--- config.mk ---
export PLATFORM = asap7
export DESIGN_NAME = bs_gnrtr_n_rbtr
export DESIGN_NICKNAME = d
export VERILOG_FILES = /design/src/rtl/bus_pkg.sv /design/src/rtl/rr_arbiter.sv /design/src/rtl/bs_gnrtr_n_rbtr.sv
export SDC_FILE = /design/constraint.sdc
export NUM_CORES = 1
export LEC_CHECK = 0
export ABC_AREA = 1
export BUFFER_PORTS_ARGS = -buffer_cell BUFx3_ASAP7_75t_R
export CORE_MARGIN = 1
export CORE_UTILIZATION = 51
export CORNER = WC
export CTS_CLUSTER_DIAMETER = 25
export DETAILED_ROUTE_END_ITERATION = 16
export GPL_ROUTABILITY_DRIVEN = 0
export GPL_TIMING_DRIVEN = 0
export PLACE_DENSITY = 0.9
export REMOVE_ABC_BUFFERS = 1
export SETUP_SLACK_MARGIN = 40.0
export SLEW_MARGIN = 40
export SYNTH_ARGS = -nofsm -noshare
export SYNTH_HDL_FRONTEND = slang
export SYNTH_SLANG_ARGS = --single-unit
--- constraint.sdc ---
# times in ps, capacitances in fF
create_clock -name clk -period 520 [get_ports clk]
set_clock_uncertainty 5 [all_clocks]
set_input_delay 104 -clock clk [delete_from_list [all_inputs] [get_ports clk]]
set_output_delay 104 -clock clk [all_outputs]
set_load 2 [all_outputs]
--- src/rtl/bus_pkg.sv ---
// rtl/bus_pkg.sv - shared constants and FSM state type for the bus generator/arbiter
package bus_pkg;

    localparam int ID_W = 8;
    localparam logic [ID_W-1:0] BCAST_DEF = 8'hFF;

    typedef enum logic [1:0] {
        IDLE = 2'd0,
        POP  = 2'd1,
        PUSH = 2'd2
    } state_t;

endpackage

--- src/rtl/rr_arbiter.sv ---
// rtl/rr_arbiter.sv - combinational round-robin arbiter, search starts after last_grant
module rr_arbiter #(
    parameter int drvrs = 4,
    parameter int IW    = (drvrs > 1) ? $clog2(drvrs) : 1
) (
    input  logic [drvrs-1:0] req,
    input  logic [IW-1:0]    last_grant,
    output logic [drvrs-1:0] grant_oh,
    output logic [IW-1:0]    grant_idx,
    output logic             grant_vld
);

    logic [IW-1:0] cand;

    // Walk from farthest to nearest so the nearest requester after last_grant wins.
    always_comb begin
        grant_oh  = '0;
        grant_idx = '0;
        grant_vld = 1'b0;
        cand      = '0;
        for (int i = drvrs; i >= 1; i--) begin
            cand = IW'((int'(last_grant) + i) % drvrs);
            if (req[cand]) begin
                grant_oh       = '0;
                grant_oh[cand] = 1'b1;
                grant_idx      = cand;
                grant_vld      = 1'b1;
            end
        end
    end

endmodule

--- src/rtl/bs_gnrtr_n_rbtr.sv ---
// rtl/bs_gnrtr_n_rbtr.sv - shared-bus generator: round-robin pop from drivers, unicast/broadcast push
module bs_gnrtr_n_rbtr
    import bus_pkg::*;
#(
    parameter int              bits      = 1,
    parameter int              drvrs     = 4,
    parameter int              pckg_sz   = 16,
    parameter logic [ID_W-1:0] broadcast = BCAST_DEF
) (
    input  logic                                       clk,
    input  logic                                       reset,
    input  logic [bits-1:0][drvrs-1:0]                 pndng,
    input  logic [bits-1:0][drvrs-1:0][pckg_sz-1:0]    D_pop,
    output logic [bits-1:0][drvrs-1:0]                 pop,
    output logic [bits-1:0][drvrs-1:0]                 push,
    output logic [bits-1:0][drvrs-1:0][pckg_sz-1:0]    D_push
);

    localparam int IW = (drvrs > 1) ? $clog2(drvrs) : 1;

    state_t               state_q, state_d;
    logic [IW-1:0]        grant_q, grant_d;
    logic [IW-1:0]        last_q, last_d;
    logic [drvrs-1:0]     pop_q, pop_d;
    logic [drvrs-1:0]     push_q, push_d;
    logic [pckg_sz-1:0]   pkt_q, pkt_d;

    logic [drvrs-1:0]     arb_oh;
    logic [IW-1:0]        arb_idx;
    logic                 arb_vld;
    logic [pckg_sz-1:0]   head;
    logic [ID_W-1:0]      head_id;

    rr_arbiter #(.drvrs(drvrs), .IW(IW)) u_rr_arbiter (
        .req        (pndng[0]),
        .last_grant (last_q),
        .grant_oh   (arb_oh),
        .grant_idx  (arb_idx),
        .grant_vld  (arb_vld)
    );

    assign head    = D_pop[0][grant_q];
    assign head_id = head[pckg_sz-1 -: ID_W];

    // push strobes are computed one cycle early so they leave a register in PUSH.
    always_comb begin
        state_d = state_q;
        grant_d = grant_q;
        last_d  = last_q;
        pkt_d   = pkt_q;
        pop_d   = '0;
        push_d  = '0;
        case (state_q)
            IDLE: begin
                if (arb_vld) begin
                    state_d = POP;
                    grant_d = arb_idx;
                    last_d  = arb_idx;
                    pop_d   = arb_oh;
                end
            end
            POP: begin
                state_d = PUSH;
                pkt_d   = head;
                if (head_id == broadcast) begin
                    push_d          = '1;
                    push_d[grant_q] = 1'b0;
                end else if (head_id < ID_W'(drvrs)) begin
                    push_d[head_id[IW-1:0]] = 1'b1;
                end
            end
            PUSH: begin
                state_d = IDLE;
            end
            default: begin
                state_d = IDLE;
            end
        endcase
    end

    always_ff @(posedge clk or negedge reset) begin
        if (!reset) begin
            state_q <= IDLE;
            grant_q <= '0;
            last_q  <= IW'(drvrs - 1);
            pkt_q   <= '0;
            pop_q   <= '0;
            push_q  <= '0;
        end else begin
            state_q <= state_d;
            grant_q <= grant_d;
            last_q  <= last_d;
            pkt_q   <= pkt_d;
            pop_q   <= pop_d;
            push_q  <= push_d;
        end
    end

    assign pop[0]    = pop_q;
    assign push[0]   = push_q;
    assign D_push[0] = {drvrs{pkt_q}};

    for (genvar b = 1; b < bits; b++) begin : g_idle_inst
        assign pop[b]    = '0;
        assign push[b]   = '0;
        assign D_push[b] = '0;
    end

endmodule

==> flow_summary_export.csv, run 1 <==
group,metric,value,unit
floorplanning,die_width,11.4,µm
global_routing,grt_overflow,0,
layout,final_area,62.0,µm²
timing,min_period,476,ps
detailed_routing,vias_per_cell,5.99,
global_routing,grt_max_degree,31,
global_routing,grt_first_pass_wirelength,1730,µm
clock_tree,cts_tree,"built",
logic_synthesis,syn_area,45.4,µm²
placed_design,post_dp_cell_area,57.9,µm²
placed_design,io_buffers,141,
clock_tree,clkLatencyLatePin,74,ps
detailed_routing,drt_first_pass_iters,2,
critical_path,end_kind,"flip-flop",
floorplanning,initial_core_util,52.6,%
placed_design,pre_cts_ws,-12.7,ps
detailed_routing,drt_iter0_markers,32,
layout,final_util,71.9,%
timing,setup_ws,43.9,ps
floorplanning,design.die.area,131,µm²
floorplanning,placementRows,34,
clock_tree,htreeDepth,2,
logic_synthesis,ys_ff_latch,30,
logic_synthesis,avgSynthCellArea,0.110,µm²
layout,area_delta_synth_final,36.7,%
layout,num_antenna_cells,0,
timing,hold_violations,0,
flow_run,drv_cap,0,
logic_synthesis,yosys_warnings,1,
detailed_routing,drt-total-wl,1090,µm
detailed_routing,route.detailed.drc,0,
logic_synthesis,synth_cells,414,
critical_path,cp.arrival,517,ps
floorplanning,fp.dieH,11.4,µm
clock_tree,numCtsBuffers,5,
timing,slew_headroom,55.8,%
power_and_ir_drop,p_leak,685,nW
critical_path,crit_path_start_kind,"flip-flop",
power_and_ir_drop,vdd_drop_max,3.04,mV
floorplanning,core,86.3,µm²
global_routing,grt_pass1_vias,3801,
logic_synthesis,synth.lib_cells_used.distinct,29,
logic_synthesis,yosysSeqAreaShare,25.1,%
clock_tree,cts-root-buf,"BUFx2",
clock_tree,cts_hold_buf,0,
timing,rsz0062_at_grt,"true",
critical_path,path_class,"flip-flop to flip-flop",
layout,nNetsFinal,649,
critical_path,crit_fanout,5,
timing,fin_crit_sh,91.6,%
critical_path,crit_required,561,ps
clock_tree,clk_pin_slew_worst_paths,44,ps
global_routing,grtUsageTotal,9.88,%
min_path,worstHoldPathType,"input pin to asynchronous set/reset pin",
timing,max_freq,2.10,GHz
floorplanning,boundaryPins,142,
detailed_routing,ant_nets,0,
timing,setup_viol,0,
placed_design,dp_hpwl,879,µm
power_and_ir_drop,power.density,10900,mW/mm²
clock_tree,cts_buffer_depth,2,
timing,final_max_slew_viol_count,0,
timing,worstMarginPinSlew,141,ps
layout,final_layout_size_suffix_gt1_share,41.5,%
clock_tree,clock_sinks,30,
timing,hold_slack,33.1,ps
detailed_routing,vias,3873,
run_status,status,"complete, no violations",
detailed_routing,routedWlPerCell,1.69,µm
critical path: stages (launching register included):
cell	delay (ps)
DFFASRHQNx1	107
BUFx3	41
BUFx6f	31
BUFx12f	28
XOR2x2	47
INVx3	18
OAI21x1	23
NAND2x2	27
NOR2x2	21
AOI21x1	52
NAND2x2	26
OAI21x1	19
final cells by class:
| type | count | area, µm² |
|---|---|---|
| Tap cell | 68 | 1.98 |
| Inverter | 64 | 3.06 |
| Clock buffer | 7 | 0.773 |
| Timing Repair Buffer | 190 | 17.1 |
| Sequential cell | 30 | 11.4 |
| Multi-Input combinational cell | 258 | 26.4 |
| Fill cell | 449 | 24.3 |
| Tie cell | 30 | 1.31 |
kinds of logic after synthesis:
group	share of synthesized area (%)
and+or+nand+nor	32.0
AOI/OAI and AO/OA	24.8
DFF	25.1
buffers and inverters	17.7
other	0.0964
xor gates and xnor gates	0.354
cell usage after synthesis (all sizes together):
cell type	n	area [µm²]
AO22	14	1.84
OR3	3	0.262
AOI21	25	2.92
AND2	10	0.875
NOR3	2	0.321
BUF	61	5.07
NAND2	74	6.94
OA21	6	0.612
OAI22	3	0.437
AOI22	1	0.146
XOR2	1	0.160
DFFASRHQN	30	11.4
NOR2	65	5.74
INV	64	2.96
AO21	21	1.84
OAI21	26	3.03
AND3	4	0.350
TIEHI	1	0.0437
OA22	2	0.292
AO221	1	0.146
metrics by stage:
| stage | std cells | power (mW) | TNS (ps) |
|---|---|---|---|
| floorplan | 382 | 0.436 | -2291 |
| global placement | 591 | 0.563 | -3832 |
| detailed placement | 612 | 0.588 | -44.0 |
| CTS | 634 | 0.649 | 0 |
| global route | 647 | 0.701 | 0 |
| finish | 647 | 0.676 | 0 |
power breakdown:
part | total (mW) | internal [mW] | switching, mW
registers | 0.0926 | 0.0822 | 0.0103
logic | 0.545 | 0.242 | 0.302
clock network | 0.0381 | 0.0202 | 0.0178
total | 0.676 | 0.345 | 0.330
cell usage in the layout (no fill, tap or decap), types with 3 or more instances in the layout:
cell and instances:
BUFx6f 7, BUFx3 159, OAI21x1 26, TIEHIx1 30, AOI21x1 25, NAND2x2 12, AO21x1 21, DFFASRHQNx1 30
OR3x1 3, NAND2x1 62, AO22x1 14, NOR2x2 6, INVx1 58, NOR2x1 59, AND2x2 10, OAI22x1 3
OA21x2 6, AND3x1 4, BUFx2 27
path summary, 6_finish.rpt:
| path | from | to | slack, ps | cells after the start |
|---|---|---|---|---|
| min in group clk | pndng[0] | pop[1]$_DFF_PN0_ | 73 | 3 |
| worst max-delay path | last_q[0]$_DFFE_PN1P_ | grant_q[0]$_DFFE_PN0P_ | 44 | 11 |
| worst min-delay path | reset | pop[2]$_DFF_PN0_ | 33 | 1 |
| worst max register to register | last_q[0]$_DFFE_PN1P_ | grant_q[0]$_DFFE_PN0P_ | 44 | 11 |
| worst min register to register | state_q[0]$_DFFE_PN0P_ | state_q[1]$_DFFE_PN0P_ | 97 | 1 |
| max in group asynchronous | reset | last_q[1]$_DFFE_PN1P_ | 400 | 1 |
state kept, by name, indices dropped and copies added (netlist names):
signal,flops
grant_q,2
last_q,2
pkt_q,16
pop,4
push,4
state_q,2
per-layer routing:
layer,GRT usage [%],up-vias,wire [µm]
M4,2.28,103,74
M7,0,-,0
M1,-,1544,-
M3,22.0,240,579
M2,19.1,1982,354
M5,4.54,2,83
M6,0,2,0
what timing repair did:
item / 4_1_cts / 5_1_grt
pin swaps: 14 / 22
setup endpoints to repair: 13 / 11
gates cloned: 0 / 0
setup buffers: 15 / 13
resized for setup: 13 / 14
Power figures use the tool's default switching activity.
==> run 2, diff against run 1 <==
CORE_ASPECT_RATIO = 0.8   (was unset)
CORE_UTILIZATION = 50   (was 51)
PLACE_DENSITY = 0.89   (was 0.9)
==> flow_summary_export.csv, run 2 (same netlist as run 1, synthesis figures left out) <==
group,metric,value,unit
layout,num_antenna_cells,0,
detailed_routing,vias,3950,
layout,final_cell_mix,"BUFx3, NAND2x1, NOR2x1",
floorplanning,fp.dieH,10.5,µm
critical_path,crit_chain,"BUFx3 -> BUFx3 -> INVx4 -> NAND2x2 -> NOR2x2 -> NOR2x1 -> NAND2x1 -> NOR2x1 -> AOI21x1 -> NAND2x2 -> OAI21x1",
clock_tree,htreeDepth,2,
clock_tree,cts-root-buf,"BUFx2",
floorplanning,boundaryPins,142,
timing,setup_ws,43.0,ps
placed_design,io_buffers,141,
critical_path,crit_end,"grant_q[0]$_DFFE_PN0P_",
detailed_routing,drt_iter0_markers,62,
layout,nNetsFinal,644,
layout,largest_reg_flops,16,
timing,max_freq,2.10,GHz
timing,setup_viol,0,
clock_tree,cts_tree,"built",
run_status,status,"complete, no violations",
power_and_ir_drop,power.density,10900,mW/mm²
layout,nFillCells,422,
critical_path,r2r_slack,43,ps
timing,hold_violations,0,
critical_path,critical-path-top-delay-family,"simple AND/OR/NAND/NOR gates",
placed_design,pre_cts_ws,-26.5,ps
global_routing,grt_first_pass_wirelength,1720,µm
critical_path,regToRegEndpoint,"grant_q[0]$_DFFE_PN0P_",
global_routing,grt_overflow,0,
power_and_ir_drop,vdd_drop_max,4.52,mV
critical_path,crit_required,563,ps
critical_path,end_kind,"flip-flop",
floorplanning,initial_core_util,51.2,%
detailed_routing,drt_first_pass_iters,2,
global_routing,grtUsageTotal,9.72,%
min_path,worstHoldPathType,"input pin to asynchronous set/reset pin",
floorplanning,design.die.area,133,µm²
detailed_routing,vias_per_cell,6.20,
power_and_ir_drop,p_leak,670,nW
clock_tree,cts_buffer_depth,2,
clock_tree,clkLatencyLatePin,76,ps
layout,final_layout_size_suffix_gt1_share,40.9,%
timing,slew_headroom,56.2,%
detailed_routing,ant_nets,0,
placed_design,dp_hpwl,880,µm
clock_tree,numCtsBuffers,5,
timing,min_period,477,ps
flow_run,drv_cap,0,
timing,final_max_slew_viol_count,0,
global_routing,grt_max_degree,31,
detailed_routing,routedWlPerCell,1.71,µm
timing,worstMarginPinSlew,140,ps
timing,rsz0062_at_grt,"true",
critical_path,crit_path_start_kind,"flip-flop",
critical_path,r2r.worst_path.cells,11,
clock_tree,clk_pin_slew_worst_paths,47,ps
critical_path,crit_fanout,6,
critical_path,cp.arrival,520,ps
critical_path,max_stage_delay,103,ps
critical_path,cp_slowest_cell,"DFFASRHQNx1",
layout,layout.cells.most_common,"BUFx3",
timing,fin_crit_sh,91.7,%
critical_path,regToRegStartpoint,"last_q[0]$_DFFE_PN1P_",
detailed_routing,drt-total-wl,1090,µm
power_and_ir_drop,design_power_total,0.665,mW
critical_path,critical_path_buf_inv_count,3,
critical_path,path_class,"flip-flop to flip-flop",
floorplanning,die_width,12.6,µm
floorplanning,core,88.6,µm²
critical_path,worstSetupPathDepth,11,
clock_tree,clock_sinks,30,
detailed_routing,route.detailed.drc,0,
layout,area_delta_synth_final,34.9,%
layout,largest_register,"pkt_q",
critical_path,startpoint,"last_q[0]$_DFFE_PN1P_",
global_routing,grt_pass1_vias,3759,
floorplanning,placementRows,31,
==> run 2: cell type report <==
cell class / instances / area (µm²) / share of cell area (%)
inverters: 64 / 3.02 / 4.93
flip-flops and latches: 30 / 11.4 / 18.6
multi-input cells: 258 / 26.4 / 43.1
repair buffers: 185 / 16.5 / 26.9
tie cells: 30 / 1.31 / 2.14
well taps: 62 / 1.81 / 2.96
clock buffers: 8 / 0.816 / 1.33
==> run 2: stage by stage <==
step / cells / utilization [%] / cell area, µm² / hold slack [ps] / TNS (ps)
3_3_place_gp: 585 / 62.9 / 55.7 / 108 / -4078
5_1_grt: 637 / 69.1 / 61.2 / 31.6 / 0
6_report: 637 / 69.1 / 61.2 / 33.4 / 0
3_5_place_dp: 605 / 64.9 / 57.5 / 107 / -99.7
4_1_cts: 624 / 67.1 / 59.5 / 34.2 / 0
2_1_floorplan: 382 / - / 41.6 / 56.2 / -2291
==> run 2: repair_timing <==
item / in CTS / in global routing
gates resized for setup: 6 / 15
pin swaps: 8 / 18
setup buffers: 11 / 13
hold buffers: 0 / 0
setup endpoints to repair: 13 / 12
==> run 2: worst min path at each step <==
stage | depth (start not counted) | startpoint | endpoint | slack [ps]
6_report | 1 | reset | pop[1]$_DFF_PN0_ | 33
5_1_grt | 1 | reset | pop[2]$_DFF_PN0_ | 32
4_1_cts | 1 | reset | pkt_q[5]$_DFFE_PN0P_ | 34
3_5_place_dp | 2 | pkt_q[14]$_DFFE_PN0P_ | pkt_q[14]$_DFFE_PN0P_ | 107
3_3_place_gp | 2 | pkt_q[14]$_DFFE_PN0P_ | pkt_q[14]$_DFFE_PN0P_ | 108
2_1_floorplan | 0 | reset | last_q[0]$_DFFE_PN1P_ | 56
==> run 2: power breakdown <==
group,switching [mW],internal [mW]
registers,0.0109,0.0821
clock network,0.0184,0.0204
logic,0.298,0.235
==> run 2: metal layers <==
metal  routed length, µm  vias to the layer above  track usage, %
M6                     0                        0               0
M2                   394                     2088            22.0
M1                     -                     1535               -
M3                   519                      260            19.5
M7                     0                        -               0
M4                   120                       67            2.76
M5                    52                        0            3.13
==> run 3, diff against run 2 <==
PLACE_DENSITY = 0.9   (was 0.89)
SYNTH_HIERARCHICAL = 1   (was unset)
SYNTH_MINIMUM_KEEP_SIZE = 0   (was unset)
==> flow_summary_export.csv, run 3 <==
group,metric,value,unit
run_status,status,"complete, no violations",
timing,rsz0062_at_grt,"true",
power_and_ir_drop,comb_power_share,77.3,%
clock_tree,numCtsBuffers,5,
critical_path,r2r.worst_path.cells,10,
floorplanning,placementRows,29,
critical_path,crit_path_start_kind,"flip-flop",
power_and_ir_drop,pwr-share-seq,15.7,%
flow_run,drv_cap,0,
timing,final_max_slew_viol_count,0,
timing,hold_violations,0,
detailed_routing,drt_iter0_markers,63,
clock_tree,cts_buffer_depth,2,
power_and_ir_drop,power.density,10900,mW/mm²
power_and_ir_drop,p_leak,597,nW
floorplanning,die_width,12.1,µm
logic_synthesis,syn_area,41.1,µm²
clock_tree,cts-root-buf,"BUFx2",
floorplanning,boundaryPins,142,
layout,multiInputGateArea,21.4,µm²
power_and_ir_drop,vdd_drop_max,4.27,mV
critical_path,crit_fanout,11,
global_routing,grtUsageTotal,9.22,%
logic_synthesis,synth.lib_cells_used.distinct,34,
detailed_routing,m3_length,409,µm
logic_synthesis,synth_top_area_cell,"DFFASRHQNx1",
critical_path,regToRegEndpoint,"last_q[0]$_DFFE_PN1P_",
detailed_routing,drt-total-wl,935,µm
clock_tree,cts_tree,"built",
critical_path,r2r_slack,53,ps
logic_synthesis,yosys_warnings,33,
timing,min_period,467,ps
floorplanning,initial_core_util,52.0,%
layout,num_antenna_cells,0,
layout,final_area,53.3,µm²
power_and_ir_drop,power_frac_clock,7.0,%
global_routing,grt_overflow,0,
clock_tree,clock_sinks,30,
critical_path,cp.arrival,514,ps
critical_path,regToRegStartpoint,"last_q[1]$_DFFE_PN1P_",
layout,final_layout_size_suffix_gt1_share,49.1,%
layout,nFillCells,395,
power_and_ir_drop,intPower,0.300,mW
detailed_routing,ant_nets,0,
floorplanning,core,79.1,µm²
clock_tree,clkLatencyLatePin,73,ps
critical_path,path_class,"flip-flop to flip-flop",
logic_synthesis,ys_top_cells_by_area,"DFFASRHQNx1, BUFx2, NAND2x1",
placed_design,io_buffers,141,
layout,final_cell_mix,"BUFx3, INVx1, NAND2x1",
critical_path,max_stage_delay,106,ps
critical_path,critical_path_buf_inv_count,1,
detailed_routing,route.detailed.drc,0,
placed_design,dp_hpwl,764,µm
detailed_routing,drt-m2-wl,339,µm
logic_synthesis,avgSynthCellArea,0.125,µm²
detailed_routing,vias_per_cell,6.18,
global_routing,grt_max_degree,31,
clock_tree,clk_pin_slew_worst_paths,45,ps
layout,largest_register,"pkt_q",
logic_synthesis,ys_async_sr_fraction,100,%
detailed_routing,routed-wl-m4,133,µm
timing,max_freq,2.14,GHz
layout,layout.cells.most_common,"BUFx3",
layout,nNetsFinal,533,
layout,final_util,67.4,%
logic_synthesis,yosysSeqAreaShare,27.7,%
timing,setup_viol,0,
global_routing,grt_pass1_vias,3168,
critical_path,crit_chain,"INVx3 -> NOR2x2 -> NAND2x2 -> NAND2x1 -> NOR2x1 -> NAND2x2 -> AO21x1 -> AOI22x1 -> AND2x2 -> AO21x1",
detailed_routing,vias,3224,
logic_synthesis,ys_ff_latch,30,
timing,tns,0,ps
floorplanning,fp.dieH,10.1,µm
logic_synthesis,synth_cells,329,
power_and_ir_drop,power_switching,0.281,mW
placed_design,post_dp_cell_area,51.6,µm²
detailed_routing,drt_first_pass_iters,4,
layout,seq_area,11.4,µm²
logic_synthesis,synth_top_area_share,27.7,%
critical_path,crit_required,567,ps
logic_synthesis,synth_most_common_cell,"BUFx2",
layout,area_delta_synth_final,29.7,%
logic_synthesis,synth_common_cells,"BUFx2, INVx1, NAND2x1",
critical_path,critical-path-top-delay-family,"simple AND/OR/NAND/NOR gates",
clock_tree,htreeDepth,2,
min_path,worstHoldPathType,"input pin to asynchronous set/reset pin",
critical_path,end_kind,"flip-flop",
detailed_routing,routedWlPerCell,1.79,µm
logic_synthesis,synth-main-ff-cell,"DFFASRHQNx1",
layout,largest_reg_flops,16,
power_and_ir_drop,design_power_total,0.582,mW
timing,worstMarginPinSlew,146,ps
timing,slew_headroom,54.3,%
timing,fin_crit_sh,89.8,%
global_routing,grt_first_pass_wirelength,1470,µm
critical_path,cp_slowest_cell,"DFFASRHQNx1",
power_and_ir_drop,switching_share,48.3,%
floorplanning,design.die.area,123,µm²
[run 3: cell types whose count changed in the layout (fill, tap and decap cells not counted), sizes merged, moves of 4 or more]
cell / previous run / this run
NAND2: 74 / 42
AOI21: 25 / 19
BUF: 193 / 167
NOR2: 65 / 31
OAI21: 26 / 12
INV: 64 / 49
NAND3: 0 / 10
AOI22: 1 / 5
[run 3: through the flow]
| stage | instances | hold slack, ps | worst slack, ps |
|---|---|---|---|
| global placement | 496 | 108 | -87.3 |
| global route | 522 | 32.6 | 38.5 |
| CTS | 514 | 35.2 | 41.3 |
| detailed placement | 505 | 102 | 17.1 |
| floorplan | 297 | 56.2 | -27.9 |
| finish | 522 | 34.6 | 53.3 |
[run 3: kinds of logic (layout without fill, tap and decap cells)]
| family | Yosys count | count (layout) | synth area share [%] |
|---|---|---|---|
| compound gates | 85 | 85 | 23.2 |
| flops | 30 | 30 | 27.7 |
| simple gates | 103 | 103 | 28.8 |
| other cells | 1 | 30 | 0.106 |
| buf+inv | 110 | 216 | 20.2 |
[run 3: power groups by stage]
stage	combinational (mW)	clock, mW	sequential, mW
floorplan	0.294	0	0.103
global placement	0.414	0	0.105
detailed placement	0.438	0	0.0948
CTS	0.442	0.0411	0.0924
global route	0.470	0.0427	0.0927
finish	0.449	0.0407	0.0915
[run 3: layer usage]
| metal | track usage (%) | share of wire (%) |
|---|---|---|
| M3 | 16.9 | 44 |
| M5 | 2.99 | 5.2 |
| M2 | 20.6 | 36 |
| M6 | 0 | 0.32 |
| M7 | 0 | 0 |
| M4 | 4.95 | 14 |
[run 3: what timing repair did]
action / 4_1_cts / 5_1_grt
pin swaps: 0 / 0
gates resized for setup: 2 / 2
setup endpoints to repair: 6 / 6
hold buffers: 0 / 0
setup buffers: 1 / 8
[run 3: final cells by class]
class                           instances  share of cell area (%)
Tie cell                               30                    2.46
Clock buffer                            8                    1.67
Multi-Input combinational cell        188                    40.2
Sequential cell                        30                    21.3
Inverter                               49                    5.01
Timing Repair Buffer                  159                    26.1
Tap cell                               58                    3.17
[run 3: how the worst max path moves through the flow]
stage | from | endpoint | slack (ps) | cells past startpoint
CTS | grant_q[1]$_DFFE_PN0P_ | push[3]$_DFF_PN0_ | 41 | 10
detailed placement | last_q[0]$_DFFE_PN1P_ | last_q[0]$_DFFE_PN1P_ | 17 | 11
global placement | grant_q[0]$_DFFE_PN0P_ | push[0]$_DFF_PN0_ | -87 | 7
floorplan | grant_q[0]$_DFFE_PN0P_ | push[0]$_DFF_PN0_ | -28 | 7
finish | last_q[1]$_DFFE_PN1P_ | last_q[0]$_DFFE_PN1P_ | 53 | 10
global route | last_q[1]$_DFFE_PN1P_ | grant_q[0]$_DFFE_PN0P_ | 38 | 10
[run 3: worst register-to-register path: stages (launching register included)]
cell,delay [ps]
DFFASRHQNx1,106
INVx3,51
NOR2x2,44
NAND2x2,27
NAND2x1,30
NOR2x1,32
NAND2x2,29
AO21x1,42
AOI22x1,21
AND2x2,34
AO21x1,26
